This run uses the IHP SG13G2 PDK with a modified .lib file. The gates' delay, capacitance and power values were changed, so the results differ from those of the original IHP SG13G2. The other PDK files (.lef, .gds, wire RC) are unchanged.

### src/rtl/mem_dump_if.sv
// mem_dump_if: memory read port and byte stream channel of the readback engine.
// The engine (master) drives the memory address/strobe and the stream
// data/valid/last; the memory plus downstream sink (slave) return read data
// and out_ready.
interface mem_dump_if #(
  parameter int ADDR_W = 8,
  parameter int DATA_W = 8
);
  logic [ADDR_W-1:0] mem_addr;
  logic              mem_rd;
  logic [DATA_W-1:0] mem_rdata;
  logic [DATA_W-1:0] out_data;
  logic              out_valid;
  logic              out_ready;
  logic              out_last;

  modport master (
    output mem_addr,
    output mem_rd,
    input  mem_rdata,
    output out_data,
    output out_valid,
    input  out_ready,
    output out_last
  );

  modport slave (
    input  mem_addr,
    input  mem_rd,
    output mem_rdata,
    input  out_data,
    input  out_valid,
    output out_ready,
    input  out_last
  );
endinterface

### src/rtl/mem_dump.sv
// mem_dump: reads a contiguous (possibly wrapping) address range out of the
// unified memory one byte at a time and streams each byte on a valid/ready
// channel, keeping a running mod-2^DATA_W checksum of accepted bytes.
// Every output is a flop; its next value is decoded from the next state, so
// out_ready never reaches out_valid combinationally.
module mem_dump #(
  parameter int ADDR_W = 8,
  parameter int DATA_W = 8
) (
  input  logic              clk,
  input  logic              rst,
  input  logic              start,
  input  logic [ADDR_W-1:0] start_addr,
  input  logic [ADDR_W-1:0] end_addr,
  mem_dump_if.master        bus,
  output logic              busy,
  output logic              done,
  output logic [DATA_W-1:0] checksum
);

  typedef enum logic [2:0] {
    ST_IDLE,
    ST_READ,
    ST_CAPT,
    ST_SEND,
    ST_DONE
  } state_t;

  localparam logic [ADDR_W-1:0] ADDR_ONE = {{(ADDR_W-1){1'b0}}, 1'b1};

  state_t            state_q, state_d;
  logic [ADDR_W-1:0] cur_q, cur_d;
  logic [ADDR_W-1:0] last_q, last_d;
  logic [DATA_W-1:0] data_q, data_d;
  logic [DATA_W-1:0] sum_q, sum_d;
  logic              rd_q, rd_d;
  logic              valid_q, valid_d;
  logic              olast_q, olast_d;
  logic              busy_q, busy_d;
  logic              done_q, done_d;

  logic              handshake;
  logic              at_last;

  assign handshake = valid_q & bus.out_ready;
  assign at_last   = (cur_q == last_q);

  // Next-state and next-output decode; outputs are derived from the next
  // state so they appear registered in the same cycle the state is entered.
  always_comb begin
    state_d = state_q;
    cur_d   = cur_q;
    last_d  = last_q;
    data_d  = data_q;
    sum_d   = sum_q;

    case (state_q)
      ST_IDLE: begin
        if (start) begin
          cur_d   = start_addr;
          last_d  = end_addr;
          sum_d   = '0;
          state_d = ST_READ;
        end
      end
      ST_READ: begin
        state_d = ST_CAPT;
      end
      ST_CAPT: begin
        data_d  = bus.mem_rdata;
        state_d = ST_SEND;
      end
      ST_SEND: begin
        if (handshake) begin
          sum_d = sum_q + data_q;
          if (at_last) begin
            state_d = ST_DONE;
          end else begin
            cur_d   = cur_q + ADDR_ONE;
            state_d = ST_READ;
          end
        end
      end
      ST_DONE: begin
        state_d = ST_IDLE;
      end
      default: begin
        state_d = ST_IDLE;
      end
    endcase

    rd_d    = (state_d == ST_READ);
    valid_d = (state_d == ST_SEND);
    olast_d = (state_d == ST_SEND) && (cur_d == last_d);
    busy_d  = (state_d != ST_IDLE);
    done_d  = (state_d == ST_DONE);
  end

  // State and output registers; an asynchronous reset abandons any transfer.
  always_ff @(posedge clk or posedge rst) begin
    if (rst) begin
      state_q <= ST_IDLE;
      cur_q   <= '0;
      last_q  <= '0;
      data_q  <= '0;
      sum_q   <= '0;
      rd_q    <= 1'b0;
      valid_q <= 1'b0;
      olast_q <= 1'b0;
      busy_q  <= 1'b0;
      done_q  <= 1'b0;
    end else begin
      state_q <= state_d;
      cur_q   <= cur_d;
      last_q  <= last_d;
      data_q  <= data_d;
      sum_q   <= sum_d;
      rd_q    <= rd_d;
      valid_q <= valid_d;
      olast_q <= olast_d;
      busy_q  <= busy_d;
      done_q  <= done_d;
    end
  end

  assign bus.mem_addr  = cur_q;
  assign bus.mem_rd    = rd_q;
  assign bus.out_data  = data_q;
  assign bus.out_valid = valid_q;
  assign bus.out_last  = olast_q;
  assign busy          = busy_q;
  assign done          = done_q;
  assign checksum      = sum_q;

endmodule

### src/flat_wrapper.sv
// flat-port wrapper written by rule: the top's interface ports become plain ports
module mem_dump_flat 
#(
  parameter int ADDR_W = 8,
  parameter int DATA_W = 8
)
  (clk, rst, start, start_addr, end_addr, busy, done, checksum, bus_mem_addr, bus_mem_rd, bus_mem_rdata, bus_out_data, bus_out_valid, bus_out_ready, bus_out_last);
  mem_dump_if #(.ADDR_W(ADDR_W), .DATA_W(DATA_W)) bus_i ();
  input  logic clk;
  input  logic rst;
  input  logic start;
  input  logic [ADDR_W-1:0] start_addr;
  input  logic [ADDR_W-1:0] end_addr;
  output logic busy;
  output logic done;
  output logic [DATA_W-1:0] checksum;
  output wire logic [$bits(bus_i.mem_addr)-1:0] bus_mem_addr;
  output wire logic [$bits(bus_i.mem_rd)-1:0] bus_mem_rd;
  input wire logic [$bits(bus_i.mem_rdata)-1:0] bus_mem_rdata;
  output wire logic [$bits(bus_i.out_data)-1:0] bus_out_data;
  output wire logic [$bits(bus_i.out_valid)-1:0] bus_out_valid;
  input wire logic [$bits(bus_i.out_ready)-1:0] bus_out_ready;
  output wire logic [$bits(bus_i.out_last)-1:0] bus_out_last;
  assign bus_mem_addr = bus_i.mem_addr;
  assign bus_mem_rd = bus_i.mem_rd;
  assign bus_i.mem_rdata = bus_mem_rdata;
  assign bus_out_data = bus_i.out_data;
  assign bus_out_valid = bus_i.out_valid;
  assign bus_i.out_ready = bus_out_ready;
  assign bus_out_last = bus_i.out_last;
  mem_dump #(.ADDR_W(ADDR_W), .DATA_W(DATA_W)) u_core (.clk(clk), .rst(rst), .start(start), .start_addr(start_addr), .end_addr(end_addr), .bus(bus_i), .busy(busy), .done(done), .checksum(checksum));
endmodule
### config.mk
export PLATFORM = ihp-sg13g2
export DESIGN_NAME = mem_dump_flat
export DESIGN_NICKNAME = d
export VERILOG_FILES = /design/src/rtl/mem_dump_if.sv /design/src/rtl/mem_dump.sv /design/src/flat_wrapper.sv
export SDC_FILE = /design/constraint.sdc
export NUM_CORES = 1
export LEC_CHECK = 0
export BUFFER_PORTS_ARGS = -buffer_cell sg13g2_buf_2
export CELL_PAD_IN_SITES_DETAIL_PLACEMENT = 1
export CELL_PAD_IN_SITES_GLOBAL_PLACEMENT = 2
export CORE_ASPECT_RATIO = 1.4
export CORE_MARGIN = 20
export CORE_UTILIZATION = 36
export DETAILED_ROUTE_END_ITERATION = 6
export GPL_TIMING_DRIVEN = 1
export LIB_FILES = /design/modified/sg13g2_stdcell_typ_1p20V_25C.lib
export PLACE_DENSITY = 0.81
export RECOVER_POWER = 50
export SLEW_MARGIN = 5
export SYNTH_ARGS = -nofsm -noshare
export SYNTH_HDL_FRONTEND = slang
export SYNTH_SLANG_ARGS = --single-unit
### constraint.sdc
create_clock -name clk -period 3.7 [get_ports clk]
set_clock_uncertainty 0.05 [all_clocks]
set_input_delay 0.555 -clock clk [delete_from_list [all_inputs] [get_ports clk]]
set_output_delay 0.555 -clock clk [all_outputs]
set_load 0.005 [all_outputs]
### ihp-sg13g2_excerpts/config.mk
# Excerpt of ihp-sg13g2/config.mk
# The design's config.mk overrides what is set with ?=.
export DONT_USE_CELLS += \
sg13g2_lgcp_1 \
sg13g2_sighold \
sg13g2_slgcp_1 \
sg13g2_dfrbp_2
export CORE_MARGIN ?= 17.5
export PLACE_DENSITY ?= 0.65
export MIN_ROUTING_LAYER    ?= Metal2
export MAX_ROUTING_LAYER    ?= Metal5
### ihp-sg13g2_excerpts/tech.lef
# Excerpt of ihp-sg13g2/lef/sg13g2_tech.lef
LAYER Metal1
  TYPE ROUTING ;
  DIRECTION HORIZONTAL ;
  PITCH 0.42 ;
  WIDTH 0.16 ;
END Metal1
LAYER Metal2
  TYPE ROUTING ;
  DIRECTION VERTICAL ;
  PITCH 0.48 ;
  WIDTH 0.20 ;
END Metal2
LAYER Metal3
  TYPE ROUTING ;
  DIRECTION HORIZONTAL ;
  PITCH 0.42 ;
  WIDTH 0.20 ;
END Metal3
LAYER Metal4
  TYPE ROUTING ;
  DIRECTION VERTICAL ;
  PITCH 0.48 ;
  WIDTH 0.20 ;
END Metal4
LAYER Metal5
  TYPE ROUTING ;
  DIRECTION HORIZONTAL ;
  PITCH 0.42 ;
  WIDTH 0.20 ;
END Metal5
# Excerpt of ihp-sg13g2/lef/sg13g2_stdcell.lef
SITE CoreSite
  CLASS CORE ;
  SIZE 0.48 BY 3.78 ;
END CoreSite
### ihp-sg13g2_excerpts/setRC.tcl
# Excerpt of ihp-sg13g2/setRC.tcl
# kohm/um and pF/um, for estimates until the routed wires are extracted.
set_layer_rc -layer Metal2 -resistance 2.53519E-03 -capacitance 1.69121E-04
set_layer_rc -layer Metal3 -resistance 1.54329E-03 -capacitance 1.82832E-04
set_layer_rc -layer Metal4 -resistance 6.31424E-04 -capacitance 1.66454E-04
set_layer_rc -layer Metal5 -resistance 6.84051E-04 -capacitance 8.57431E-05
set_wire_rc -signal -resistance 2.07259E-03 -capacitance 1.73072E-04
set_wire_rc -clock -resistance 2.48603E-03 -capacitance 1.44812E-04
### ihp-sg13g2_excerpts/modified/cells.lib
/* modified .lib (not the original values) */
/* An excerpt, not the whole library; the values are the modified ones that the flow read. It holds,
   for a selection of cell families, the type with the most instances after synthesis of the first
   run. Some cells of the worst setup path after synthesis of the first run are included. Some of
   that path's arcs have their delay table, with only the index points near the path's slews and
   loads. Of an arc's conditions, only those that set its delay on the path are kept. The other
   tables are samples, cut to their first index points. Everything else is left out. */
/* /design/modified/sg13g2_stdcell_typ_1p20V_25C.lib (modified) */
library (sg13g2_stdcell_typ_1p20V_25C) {
  delay_model : table_lookup;
  capacitive_load_unit (1,pf);
  leakage_power_unit : "1pW";
  time_unit : "1ns";
  voltage_unit : "1V";
  nom_voltage : 1.2;
  power_lut_template (POWER_7x7ds1) {
    variable_1 : input_transition_time;
    variable_2 : total_output_net_capacitance;
  }
  lu_table_template (TIMING_DELAY_7x7ds1) {
    variable_1 : input_net_transition;
    variable_2 : total_output_net_capacitance;
  }
  power_lut_template (passive_POWER_7x1ds1) {
    variable_1 : input_transition_time;
  }
  cell (sg13g2_a221oi_1) {
    area : 14.5152;
    cell_leakage_power : 143.649;
    pin (Y) {
      direction : "output";
      function : "!((A1*A2)+(B1*B2)+C1)";
      max_capacitance : 0.3;
      timing () {
        related_pin : "B1";
        timing_sense : negative_unate;
        timing_type : combinational;
        when : "(A1 * !A2 * B2 * !C1)";
        cell_fall (TIMING_DELAY_7x7ds1) {
          index_1 ("0.0186, 0.0966");
          index_2 ("0.001, 0.0234");
          values ( \
            "0.0635212, 0.195355", \
            "0.107357, 0.254185" \
          );
        }
      }
    }
    pin (A1) {
      direction : "input";
      capacitance : 0.00269956;
    }
    pin (A2) {
      direction : "input";
      capacitance : 0.00273225;
    }
    pin (B1) {
      direction : "input";
      capacitance : 0.00266132;
    }
    pin (B2) {
      direction : "input";
      capacitance : 0.00274874;
    }
    pin (C1) {
      direction : "input";
      capacitance : 0.00259887;
    }
  }
  cell (sg13g2_and2_1) {
    area : 9.072;
    cell_leakage_power : 85.3182;
    pin (X) {
      direction : "output";
      function : "(A*B)";
      max_capacitance : 0.3;
      timing () {
        related_pin : "A";
        timing_sense : positive_unate;
        timing_type : combinational;
        cell_rise (TIMING_DELAY_7x7ds1) {
          index_1 ("0.0186, 0.0966");
          index_2 ("0.001, 0.0234, 0.039");
          values ( \
            "0.119335, 0.243148, 0.321813", \
            "0.177277, 0.302841, 0.38137" \
          );
        }
      }
    }
    pin (A) {
      direction : "input";
      capacitance : 0.00335618;
    }
    pin (B) {
      direction : "input";
      capacitance : 0.00334768;
    }
  }
  cell (sg13g2_buf_2) {
    area : 9.072;
    cell_leakage_power : 123.451;
    pin (X) {
      direction : "output";
      function : "A";
      max_capacitance : 0.6;
      timing () {
        related_pin : "A";
        timing_sense : positive_unate;
        timing_type : combinational;
        cell_rise (TIMING_DELAY_7x7ds1) {
          index_1 ("0.0186, 0.0966");
          index_2 ("0.001, 0.0468, 0.078");
          values ( \
            "0.0897093, 0.201923, 0.271947", \
            "0.149613, 0.263557, 0.333504" \
          );
        }
      }
    }
    pin (A) {
      direction : "input";
      capacitance : 0.0031955;
    }
  }
  cell (sg13g2_dfrbpq_1) {
    area : 48.9888;
    cell_leakage_power : 219.522;
    pin (Q) {
      direction : "output";
      function : "IQ";
      max_capacitance : 0.3;
      timing () {
        related_pin : "CLK";
        timing_sense : non_unate;
        timing_type : rising_edge;
        cell_rise (TIMING_DELAY_7x7ds1) {
          index_1 ("0.0186, 0.0966");
          index_2 ("0.001, 0.0234, 0.039");
          values ( \
            "0.267294, 0.378861, 0.452931", \
            "0.33154, 0.44409, 0.518359" \
          );
        }
      }
    }
    pin (CLK) {
      direction : "input";
      capacitance : 0.00354519;
      internal_power () {
        rise_power (passive_POWER_7x1ds1) {
          index_1 ("0.0186, 0.0966, 0.174");
          values ( \
            "0.0100526, 0.00970106, 0.00972508" \
          );
        }
      }
    }
    pin (D) {
      direction : "input";
      capacitance : 0.00181711;
    }
    pin (RESET_B) {
      direction : "input";
      capacitance : 0.00651092;
    }
    ff (IQ,IQN) {
      clear : "RESET_B'";
      clocked_on : "CLK";
      next_state : "D";
    }
  }
  cell (sg13g2_inv_1) {
    area : 5.4432;
    cell_leakage_power : 54.1828;
    pin (Y) {
      direction : "output";
      function : "!(A)";
      max_capacitance : 0.3;
      timing () {
        related_pin : "A";
        timing_sense : negative_unate;
        timing_type : combinational;
        cell_rise (TIMING_DELAY_7x7ds1) {
          index_1 ("0.0186, 0.0966, 0.174");
          index_2 ("0.001, 0.0234, 0.039");
          values ( \
            "0.027968, 0.11546, 0.174266", \
            "0.0541734, 0.173235, 0.234385", \
            "0.0672646, 0.219001, 0.287282" \
          );
        }
      }
    }
    pin (A) {
      direction : "input";
      capacitance : 0.00358431;
    }
  }
  cell (sg13g2_mux2_1) {
    area : 18.144;
    cell_leakage_power : 142.877;
    pin (X) {
      direction : "output";
      function : "(!S*A0)+(S*A1)";
      max_capacitance : 0.3;
      timing () {
        related_pin : "A0";
        timing_sense : positive_unate;
        timing_type : combinational;
        cell_rise (TIMING_DELAY_7x7ds1) {
          index_1 ("0.0186, 0.0966, 0.174");
          index_2 ("0.001, 0.0234, 0.039");
          values ( \
            "0.13764, 0.260673, 0.338008", \
            "0.199511, 0.323124, 0.400627", \
            "0.241614, 0.366783, 0.444535" \
          );
        }
      }
    }
    pin (A0) {
      direction : "input";
      capacitance : 0.00258591;
    }
    pin (A1) {
      direction : "input";
      capacitance : 0.00268269;
    }
    pin (S) {
      direction : "input";
      capacitance : 0.00469679;
    }
  }
  cell (sg13g2_nand2_1) {
    area : 7.2576;
    cell_leakage_power : 65.8089;
    pin (Y) {
      direction : "output";
      function : "!(A*B)";
      max_capacitance : 0.3;
      internal_power () {
        related_pin : "B";
        rise_power (POWER_7x7ds1) {
          index_1 ("0.0186, 0.0966, 0.174");
          index_2 ("0.001, 0.0234, 0.039");
          values ( \
            "0.00209078, 0.00224892, 0.00222247", \
            "0.00192727, 0.00210301, 0.00210858", \
            "0.00205197, 0.00203692, 0.00207669" \
          );
        }
      }
    }
    pin (A) {
      direction : "input";
      capacitance : 0.00369399;
    }
    pin (B) {
      direction : "input";
      capacitance : 0.00381199;
    }
  }
  cell (sg13g2_nand4_1) {
    area : 10.8864;
    pin (Y) {
      direction : "output";
      function : "!(A*B*C*D)";
      max_capacitance : 0.3;
      timing () {
        related_pin : "B";
        timing_sense : negative_unate;
        timing_type : combinational;
        cell_fall (TIMING_DELAY_7x7ds1) {
          index_1 ("0.0966, 0.174");
          index_2 ("0.001, 0.0234");
          values ( \
            "0.179643, 0.520266", \
            "0.213742, 0.576451" \
          );
        }
      }
    }
    pin (A) {
      direction : "input";
      capacitance : 0.00367492;
    }
    pin (B) {
      direction : "input";
      capacitance : 0.00385324;
    }
    pin (C) {
      direction : "input";
      capacitance : 0.00387721;
    }
    pin (D) {
      direction : "input";
      capacitance : 0.00383916;
    }
  }
  cell (sg13g2_nor2_1) {
    area : 7.2576;
    cell_leakage_power : 53.071;
    pin (Y) {
      direction : "output";
      function : "!(A+B)";
      max_capacitance : 0.3;
    }
    pin (A) {
      direction : "input";
      capacitance : 0.00361841;
    }
    pin (B) {
      direction : "input";
      capacitance : 0.00347368;
    }
  }
  cell (sg13g2_nor4_1) {
    area : 10.8864;
    pin (Y) {
      direction : "output";
      function : "!(A+B+C+D)";
      max_capacitance : 0.3;
      timing () {
        related_pin : "D";
        timing_sense : negative_unate;
        timing_type : combinational;
        cell_rise (TIMING_DELAY_7x7ds1) {
          index_1 ("0.0966, 0.174, 0.3294, 0.6408");
          index_2 ("0.001, 0.0234");
          values ( \
            "0.100527, 0.384468", \
            "0.120474, 0.412925", \
            "0.14934, 0.473481", \
            "0.191078, 0.581453" \
          );
        }
      }
    }
    pin (A) {
      direction : "input";
      capacitance : 0.00355423;
    }
    pin (B) {
      direction : "input";
      capacitance : 0.00357357;
    }
    pin (C) {
      direction : "input";
      capacitance : 0.00353707;
    }
    pin (D) {
      direction : "input";
      capacitance : 0.00337078;
    }
  }
  cell (sg13g2_o21ai_1) {
    area : 9.072;
    cell_leakage_power : 107.644;
    pin (Y) {
      direction : "output";
      function : "!((A1+A2)*B1)";
      max_capacitance : 0.3;
      timing () {
        related_pin : "A2";
        timing_sense : negative_unate;
        timing_type : combinational;
        cell_rise (TIMING_DELAY_7x7ds1) {
          index_1 ("0.174, 0.3294, 0.6408");
          index_2 ("0.001, 0.0234");
          values ( \
            "0.120482, 0.318342", \
            "0.153542, 0.390156", \
            "0.202335, 0.504814" \
          );
        }
      }
      internal_power () {
        related_pin : "B1";
        rise_power (POWER_7x7ds1) {
          index_1 ("0.0186, 0.0966, 0.174");
          index_2 ("0.001, 0.0234, 0.039");
          values ( \
            "0.00155353, 0.00202463, 0.00201764", \
            "0.00141284, 0.00180812, 0.00184387", \
            "0.00154886, 0.00167542, 0.0018005" \
          );
        }
      }
    }
    pin (A1) {
      direction : "input";
      capacitance : 0.00421444;
    }
    pin (A2) {
      direction : "input";
      capacitance : 0.00417575;
    }
    pin (B1) {
      direction : "input";
      capacitance : 0.00401204;
    }
  }
  cell (sg13g2_or2_1) {
    area : 9.072;
    cell_leakage_power : 62.0433;
    pin (X) {
      direction : "output";
      function : "(A+B)";
      max_capacitance : 0.3;
      timing () {
        related_pin : "B";
        timing_sense : positive_unate;
        timing_type : combinational;
        cell_rise (TIMING_DELAY_7x7ds1) {
          index_1 ("0.0966, 0.174, 0.3294, 0.6408");
          index_2 ("0.001, 0.0234");
          values ( \
            "0.16582, 0.293159", \
            "0.206963, 0.335919", \
            "0.26385, 0.399469", \
            "0.341453, 0.492036" \
          );
        }
      }
    }
    pin (A) {
      direction : "input";
      capacitance : 0.00239469;
    }
    pin (B) {
      direction : "input";
      capacitance : 0.00222821;
    }
  }
  cell (sg13g2_xnor2_1) {
    area : 14.5152;
    cell_leakage_power : 171.395;
    pin (Y) {
      direction : "output";
      function : "!(A^B)";
      max_capacitance : 0.3;
      timing () {
        related_pin : "A";
        timing_sense : positive_unate;
        timing_type : combinational;
        when : "B";
        cell_rise (TIMING_DELAY_7x7ds1) {
          index_1 ("0.174, 0.3294, 0.6408");
          index_2 ("0.001, 0.0234, 0.039");
          values ( \
            "0.241453, 0.376695, 0.460921", \
            "0.300576, 0.440092, 0.52436", \
            "0.382271, 0.535419, 0.619302" \
          );
        }
      }
    }
    pin (A) {
      direction : "input";
      capacitance : 0.00685858;
    }
    pin (B) {
      direction : "input";
      capacitance : 0.00620774;
    }
  }
}
The following results are with the modified .lib, not the original.
## Yosys cells after proc, flatten, opt, wreduce, memory -nomap -nowiden

Index checks and enable logic that the tools add are counted.

| word-level totals | value |
|---|---|
| register bits | 40 |
| input bits | 28 |
| output and inout port bits | 29 |
| logic and storage cells | 41 |

| cells by class | value |
|---|---|
| add/sub/neg operators | 2 |
| eq/ne operators | 10 |
| mux-type cells | 13 |
| bitwise operators | 1 |
| reductions and logical operators | 5 |

Operators with widths:

| cell | count |
|---|---|
| 8-bit two-way mux | 7 |
| 8-bit case mux with 2 select lines | 2 |
| 8-bit equality test | 2 |
| 3-bit case mux with 4 select lines | 1 |
| 3-bit by 2-bit equality test with 1-bit output (second input constant) | 3 |
| 3-bit two-way mux | 3 |
| 8-bit by 1-bit adder with 8-bit output (second input constant) | 1 |
| 8-bit adder | 1 |
| 3-bit by 1-bit equality test with 1-bit output (second input constant) | 2 |
| 3-bit equality test (second input constant) | 1 |
| 3-bit zero test | 1 |
| 3-bit AND reduction | 1 |
| 3-bit nonzero test | 1 |
| 2-bit by 1-bit != test with 1-bit output (second input constant) | 1 |
| 2-bit != test (second input constant) | 1 |
| 2-bit nonzero test | 1 |
| 1-bit AND | 1 |
| 1-bit logical AND | 1 |

## Longest topological paths before layout

Gate-level depths: netlist of the first run.

| depth | value |
|---|---|
| depth in word-level cells | 6 |
| mapped depth | 10 |
| gate-level depth less buffers | 8 |

## Least setup slack after synthesis of the first run

Ideal clock, no wire load.

| path | value |
|---|---|
| path type | register to register |
| start | reg u_core.cur_q[0], in the netlist u_core.bus.mem_addr[0] |
| end | reg u_core.olast_q, in the netlist u_core.bus.out_last |
| library setup time | 0.254 ns |
| data arrival time | 2.609 ns |
| data required time | 3.396 ns |
| setup slack | 0.787 ns |
| stages on the path, launching flop included | 9 |
| buffers on the path | 0 |
| clock period less this slack | 2.913 ns |
| cells stage by stage | dfrbpq_1 > xnor2_1 > nand4_1 > o21ai_1 > or2_1 > a221oi_1 > xor2_1 > nand4_1 > nor4_1 |

| on the way | value |
|---|---|
| cells in the longest elaborated chain, start to end | 6 |
| elaborated cells between the ends (all ways) | 12 |
| classes of those cells | add/sub (1); eq/ne (3); mux (7); reduce/logical (1) |

RTL lines:

| element | line | text |
|---|---|---|
| from (decl) | mem_dump.sv:32 | `logic [ADDR_W-1:0] cur_q, cur_d;` |
| from (signal assigned) | mem_dump.sv:114 | `cur_q <= cur_d;` |
| 8-bit by 1-bit adder with 8-bit output / 8-bit equality test (equally long branches) | mem_dump.sv:79, mem_dump.sv:46 |  |
| 8-bit two-way mux / 3-bit two-way mux (equally long branches) | mem_dump.sv:76 | `if (at_last) begin` |
| 8-bit two-way mux / 3-bit two-way mux (equally long branches) | mem_dump.sv:74 | `if (handshake) begin` |
| 8-bit case mux with 2 select lines / 3-bit case mux with 4 select lines (equally long branches) | mem_dump.sv:57 | `case (state_q)` |
| 8-bit equality test / 3-bit by 2-bit equality test with 1-bit output (equally long branches) | mem_dump.sv:94 | `olast_d = (state_d == ST_SEND) && (cur_d == last_d);` |
| 1-bit logical AND (*) | mem_dump.sv:94 |  |
| net u_core.olast_d | mem_dump.sv:38 | `logic olast_q, olast_d;` |
| to (signal assigned) | mem_dump.sv:120 | `olast_q <= olast_d;` |
| to (decl) | mem_dump.sv:38 |  |

Mark *: on every way through the listed nets, which the timed path passes. The rest lies on a longest branch.
A chain may end at the register's enable or synchronous reset.

## Worst setup path in the final report of the first run

Same ends and word-level chain as after synthesis.

## The excerpt's cells in the synthesized netlist of the first run

Instances and area:

| cell | count | area of all instances (um^2) |
|---|---|---|
| dfrbpq_1 | 39 | 1910.6 |
| nand2_1 | 32 | 232.2 |
| o21ai_1 | 29 | 263.1 |
| inv_1 | 15 | 81.6 |
| xnor2_1 | 14 | 203.2 |
| nor2_1 | 14 | 101.6 |
| and2_1 | 12 | 108.9 |
| mux2_1 | 10 | 181.4 |
| a221oi_1 | 10 | 145.2 |
| nand4_1 | 8 | 87.1 |
| or2_1 | 6 | 54.4 |
| nor4_1 | 3 | 32.7 |
| buf_2 | 2 | 18.1 |
| other types (20) | 77 | 907.0 |
| all cells | 271 | 4327.2 |

## Cell delays on the worst setup path before layout of the first run

Ideal clock, no wire load.

| launch | value |
|---|---|
| path type | register to register |
| clock arrival at the launching flip-flop | 0.0000 ns |

Arcs:

| cell | pins | transitions | input transition (ns) | fanout | load capacitance (pF) | arc delay (ns) | output arrival (ns) |
|---|---|---|---|---|---|---|---|
| dfrbpq_1 | CLK to Q | rise to rise | 0.0000 | 8 | 0.0329 | 0.4085 | 0.4085 |
| xnor2_1 | A to Y | rise to rise | 0.2415 | 2 | 0.0074 | 0.3061 | 0.7146 |
| nand4_1 | D to Y | rise to fall | 0.2177 | 5 | 0.0197 | 0.5428 | 1.2574 |
| o21ai_1 | A2 to Y | fall to rise | 0.4857 | 4 | 0.0138 | 0.3315 | 1.5889 |
| or2_1 | B to X | rise to rise | 0.2658 | 1 | 0.0026 | 0.2504 | 1.8393 |
| a221oi_1 | B1 to Y | rise to fall | 0.0603 | 2 | 0.0104 | 0.1459 | 1.9852 |
| xor2_1 | A to X | fall to rise | 0.1900 | 1 | 0.0040 | 0.2453 | 2.2305 |
| nand4_1 | B to Y | rise to fall | 0.1684 | 1 | 0.0033 | 0.2477 | 2.4782 |
| nor4_1 | D to Y | fall to rise | 0.1751 | 1 | 0.0018 | 0.1312 | 2.6094 |

| at the end point | value |
|---|---|
| data arrival time | 2.6094 ns |
| data required time | 3.3960 ns |
| setup slack | 0.7866 ns |

The following results are with the modified .lib, not the original.
==> impl_metrics.yaml, run 1 <==
outcome:
  status: "finished clean"
pwr:
  switching_share_pct: 38.1
  p_clk_share_pct: 9.4
  p_comb_share_pct: 43.7
  switchingPower_w: 0.000735
  powerDensity_mw_per_mm2: 385
  peakVddDrop_mv: 2.47
  seqPwrFrac_pct: 46.9
  p_leak_nw: 298
  internal_power_w: 0.00119
detailed_routing:
  drtIter0Drc: 79
  vias: 2151
  drc: 0
  wl_per_cell_um: 29.0
  vias_per_cell: 6.18
  ant_nets: 0
  wl_um: 10100
  firstDrtPassIters: 4
clock_tree:
  cts_buffer_depth: 2
  ctsHoldBuffers: 0
  post-cts-setup-buffer-count: 0
  htreeDepth: 3
  numClockSinks: 39
  numCtsBuffers: 9
  clk_pin_slew_ps: 80
  cts_tree: "built"
  cts_root_buf: "buf_4"
  ctsResizeCount: 0
  clk_latency_ps: 420
layout:
  layout.nets: 377
  utilization_pct: 43.6
  fin_cells: 348
  drive_gt1_share_pct: 19.0
  area_delta_synth_final_pct: 15.7
  antenna_cells: 0
critical_path:
  slowest_stage: "dfrbpq_1"
  max_stage_delay_ps: 530
  critPathMaxFanout: 8
  setup.worst_path.class: "reg -> reg"
  crit_start: "u_core.bus.mem_addr[0]"
  reg2reg_from: "u_core.bus.mem_addr[0]"
  path_cells: "xnor2_1 > and4_1 > nand2_1 > a221oi_1 > mux2_2 > nor2_1 > nand4_1 > nor4_1"
  cp-start-kind: "flip-flop"
  required_ps: 3810
  arrival_ps: 3480
  end_kind: "flip-flop"
job:
  cap_violations: 0
global_route:
  use_metal2_pct: 18.4
  use_metal4_pct: 0
  grt_max_degree: 9
  grt_util_all_layers_pct: 6.43
  antenna_found_initial: 0
  grt_pass1_wl_um: 15700
  grt_pass1_vias: 2271
  grt_util_metal3_pct: 8.59
  overflow: 0
  top_usage_layer: "Metal2"
floorplan:
  taps: 0
  die_x_um: 133
  coreArea_mm2: 0.0115
  io_pins: 57
  rows: 33
  fp.dieH_um: 170
  dieArea_mm2: 0.0225
  initial_utilization_pct: 37.6
timing:
  rsz0062_at_grt: "no"
  max_slew_margin_pct: 76.9
  slew_violations: 0
  fmax_mhz: 297
  setup_violations: 0
  fin_tns_setup_ps: 0
  final.min_clock_period_ps: 3370
  final_hold_viol_count: 0
  tightest_slew_ps: 578
  fin_crit_sh_pct: 91.0
  drv_fanout: 0
synth:
  synth_nets: 299
  synth.top_cell.area_share_pct: 44.2
  synth_area_leaders: "dfrbpq_1, o21ai_1, nand2_1"
  ys_seq_area_share_pct: 44.2
  netlist_instances: 271
  ys.warnings.count: 1
  synth_ff_type: "dfrbpq_1"
  yosysUniqueCellTypes: 33
  syn_area_per_cell_um2: 16.0
  ys_ff_latch: 39
  yosysTopAreaCell: "dfrbpq_1"
  synth_area_mm2: 0.00433
placement:
  io_buffers: 56
  dpl.hpwl_um: 8210
  gp_congestion: 0.509
  post-place-cells: 338
hold_path:
  hp-class: "in -> reg"
  hold_path_startpoint: "bus_mem_rdata[2]"
[sequential cells by signal, indices dropped and copies added, names as in the netlist]
register	flops
u_core.checksum	8
u_core.state_q	2
u_core.bus.out_last	1
u_core.busy	1
u_core.last_q	8
u_core.bus.out_data	8
u_core.bus.out_valid	1
u_core.bus.mem_addr	8
u_core.bus.mem_rd	1
u_core.done	1
[Yosys cell counts, types with 2 or more instances]
master,number
nand2_1,32
nor2_1,14
xor2_1,4
a21oi_1,10
o21ai_1,29
and3_1,3
and4_1,4
buf_1,2
or2_1,6
a22oi_1,4
buf_2,2
nor2b_1,4
dfrbpq_1,39
or3_1,3
mux2_2,6
nor4_1,3
xnor2_1,14
mux2_1,10
inv_1,15
a21o_1,3
nor3_1,9
a221oi_1,10
nand4_1,8
nand3_1,7
and2_1,12
nand2b_1,4
nand3b_1,8
[stage by stage]
stage | hold slack [ps] | setup WS (ps) | instance area, µm² | total power, W
2_1_floorplan | 472 | 787 | 4330 | 0.00150
4_1_cts | 332 | 308 | 5020 | 0.00196
6_report | 354 | 333 | 5010 | 0.00193
3_5_place_dp | 523 | 356 | 4890 | 0.00178
3_3_place_gp | 526 | 412 | 4890 | 0.00177
5_1_grt | 317 | 51.4 | 5010 | 0.00208
[critical path: cells and delay by family (launching register included)]
kind	cells	cell delay, ps
flip-flops	1	530
XOR/XNOR	1	370
AO/OA/AOI/OAI	1	410
AND/OR/NAND/NOR	5	1290
multiplexers	1	480
[layer usage]
metal	up-vias	wire length, µm
Metal4	0	168
Metal1	1150	-
Metal2	972	6090
Metal5	-	0
Metal3	29	3830
[power by group through the flow]
stage | Sequential (W) | Combinational (W) | Clock (W)
global placement | 0.000920 | 0.000850 | 0
CTS | 0.000910 | 0.000864 | 0.000187
global route | 0.000930 | 0.000948 | 0.000200
floorplan | 0.000877 | 0.000619 | 0
finish | 0.000904 | 0.000843 | 0.000180
detailed placement | 0.000922 | 0.000856 | 0
[layout make-up]
cell class / instances / area [µm²]
Fill cell: 835 / 6490
Multi-Input combinational cell: 211 / 2260
Sequential cell: 39 / 1910
Timing Repair Buffer: 73 / 615
Clock buffer: 9 / 131
Inverter: 15 / 81.6
Clock inverter: 1 / 5.44
[worst paths after layout]
path / endpoint / slack, ps / cells past startpoint
max: u_core.bus.out_last / 330 / 8
min reg2reg: u_core.checksum[6] / 560 / 1
min: u_core.bus.out_data[2] / 350 / 3
max in group asynchronous: u_core.bus.out_data[1] / 1950 / 4
min in group asynchronous: u_core.checksum[7] / 730 / 2
max reg2reg: u_core.bus.out_last / 330 / 8
[cells by family after synthesis]
| logic type | count (synthesis) | synth area share, % |
|---|---|---|
| AOI/OAI and AO/OA | 57 | 13.7 |
| xor gates and xnor gates | 18 | 6.04 |
| buffers and inverters | 21 | 3.52 |
| DFF | 39 | 44.2 |
| muxes | 16 | 6.96 |
| and+or+nand+nor | 120 | 25.6 |
[layout by cell type (no fill, tap or decap), types with 3 or more instances in the layout]
cell type | netlist | final
buf_2 | 2 | 47
dfrbpq_1 | 39 | 39
nand2_1 | 32 | 32
o21ai_1 | 29 | 29
buf_1 | 2 | 26
inv_1 | 15 | 16
xnor2_1 | 14 | 14
nor2_1 | 14 | 14
and2_1 | 12 | 12
a21oi_1 | 10 | 10
a221oi_1 | 10 | 10
mux2_1 | 10 | 10
nor3_1 | 9 | 9
buf_4 | 1 | 9
nand3b_1 | 8 | 8
nand4_1 | 8 | 8
nand3_1 | 7 | 7
or2_1 | 6 | 6
mux2_2 | 6 | 6
nor2b_1 | 4 | 4
xor2_1 | 4 | 4
a22oi_1 | 4 | 4
nand2b_1 | 4 | 4
and4_1 | 4 | 4
a21o_1 | 3 | 3
and3_1 | 3 | 3
or3_1 | 3 | 3
nor4_1 | 3 | 3
Note: power is estimated with default switching activity, not from simulation.
==> inputs of run 2 (changes only) <==
ABC_AREA = 1   (was unset)
CORE_UTILIZATION = 34   (was 36)
HOLD_SLACK_MARGIN = 0.05   (was unset)
PLACE_DENSITY = 0.8   (was 0.81)
The following results are with the modified .lib, not the original.
==> impl_metrics.yaml, run 2 <==
clock_tree:
  ctsResizeCount: 0
  htreeDepth: 3
  clk_latency_ps: 420
  post-cts-setup-buffer-count: 0
  numClockSinks: 39
  cts_root_buf: "buf_4"
  ctsHoldBuffers: 0
  numCtsBuffers: 9
  clk_pin_slew_ps: 80
  cts_tree: "built"
  cts_buffer_depth: 2
timing:
  fin_crit_sh_pct: 74.1
  max_slew_margin_pct: 81.5
  slew_violations: 0
  tightest_slew_ps: 463
  rsz0062_at_grt: "no"
  final_hold_viol_count: 0
  fin_tns_setup_ps: 0
  setup_violations: 0
  drv_fanout: 0
  fmax_mhz: 365
  final.min_clock_period_ps: 2740
critical_path:
  end_kind: "flip-flop"
  max_stage_delay_ps: 390
  slowest_stage: "dfrbpq_1"
  critPathMaxFanout: 8
  cpMostUsedCell: "nor2_1"
  path_cells: "nor2_2 > nand2_1 > inv_2 > buf_1 > buf_1 > a22oi_1 > inv_1 > nor2_1 > nor2_1 > nor2_1 > nor2_1 > o21ai_1 > nor3_2 > inv_1 > nor3_2"
  required_ps: 3870
  setup.worst_path.class: "reg -> reg"
  cp-start-kind: "flip-flop"
  arrival_ps: 2910
layout:
  layout.nets: 406
  final_cell_mix: "nor2_1, inv_1, buf_2"
  utilization_pct: 40.9
  fillers: 907
  final-seq-area_mm2: 0.00191
  drive_gt1_share_pct: 26.0
  final_common_cell: "nor2_1"
  multi_input_area_mm2: 0.00189
  area_delta_synth_final_pct: 16.8
  antenna_cells: 0
detailed_routing:
  ant_nets: 0
  vias_per_cell: 5.21
  firstDrtPassIters: 4
  drtIter0Drc: 64
  wl_per_cell_um: 23.2
  wl_um: 8740
  vias: 1963
  drc: 0
outcome:
  status: "finished clean"
synth:
  ys.warnings.count: 1
  yosysUniqueCellTypes: 25
  synth_nets: 328
  synth_area_mm2: 0.00421
  ys_ff_latch: 39
  synth.top_cell.area_share_pct: 45.4
  synthTopCellsByCount: "nor2_1, inv_1, dfrbpq_1"
  synth_ff_type: "dfrbpq_1"
  yosysMostFrequentCell: "nor2_1"
  netlist_instances: 300
  ys_seq_area_share_pct: 45.4
  synth_area_leaders: "dfrbpq_1, nor2_1, inv_1"
  yosysTopAreaCell: "dfrbpq_1"
  syn_area_per_cell_um2: 14.0
placement:
  gp_congestion: 0.490
  io_buffers: 56
  dpl.hpwl_um: 7160
global_route:
  antenna_found_initial: 0
  grt_max_degree: 9
  grt_pass1_wl_um: 13300
  overflow: 0
  grt_util_all_layers_pct: 5.39
  grt_pass1_vias: 2104
hold_path:
  hp-class: "in -> reg"
floorplan:
  fp.dieH_um: 172
  io_pins: 57
  die_x_um: 134
  dieArea_mm2: 0.0230
  taps: 0
  rows: 34
  initial_utilization_pct: 35.0
  coreArea_mm2: 0.0120
pwr:
  powerDensity_mw_per_mm2: 377
  p_leak_nw: 323
  peakVddDrop_mv: 1.90
job:
  cap_violations: 0
==> run 2: through the flow <==
stage	total power (W)	cell area [µm²]	std cells	hold WS, ps	setup slack [ps]
floorplan	0.00145	4210	300	472	1390
global placement	0.00168	4800	367	493	854
detailed placement	0.00170	4800	367	497	796
CTS	0.00189	4940	377	353	1000
global route	0.00200	4920	377	334	714
finish	0.00185	4920	377	377	957
==> run 2: cell type report <==
cell class              instances  area share (%)
flip-flops and latches         39            38.8
inverters                      64            7.93
repair buffers                 69            12.0
multi-input cells             195            38.5
clock buffers                   9            2.66
clock inverters                 1           0.111
==> run 2: kinds of logic (layout without fill, tap and decap cells) <==
kind of cell    after synthesis  count (layout)  synth area share (%)
simple gates                151             151                  32.2
buf+inv                      66             143                  9.65
flops                        39              39                  45.4
compound gates               33              33                  8.35
mux                           8               8                  3.45
xor+xnor                      3               3                  1.03
==> run 2: power breakdown <==
part	total (W)	switching, W	internal, W
sequential	0.000869	0.000122	0.000747
combinational	0.000798	0.000463	0.000335
clock	0.000184	0.000114	0.0000700
total	0.00185	0.000700	0.00115
==> run 2: critical path: cells and delay by family (launching register included) <==
| kind | cells | cell delay (ps) |
|---|---|---|
| buffers and inverters | 5 | 960 |
| AO/OA/AOI/OAI | 2 | 280 |
| AND/OR/NAND/NOR | 8 | 860 |
| flip-flops | 1 | 390 |
==> run 2: routing by layer <==
layer	global-route usage (%)	wire length [µm]	up-vias	part of all wire, %
Metal5	0	24	-	0.27
Metal3	7.62	3460	10	40
Metal2	14.9	5200	832	60
Metal4	0	47	2	0.54
Metal1	-	-	1119	-
==> run 2: path summary, 6_finish.rpt <==
kind / start / depth (start not counted) / slack (ps) / end
setup / recovery: u_core.done / 15 / 960 / u_core.bus.out_last
hold / removal: bus_mem_rdata[4] / 3 / 380 / u_core.bus.out_data[4]
setup reg to reg: u_core.done / 15 / 960 / u_core.bus.out_last
hold reg to reg: u_core.checksum[0] / 2 / 530 / u_core.checksum[0]
max in group asynchronous: rst / 4 / 1830 / u_core.bus.mem_addr[4]
min in group asynchronous: rst / 2 / 670 / u_core.state_q[0]
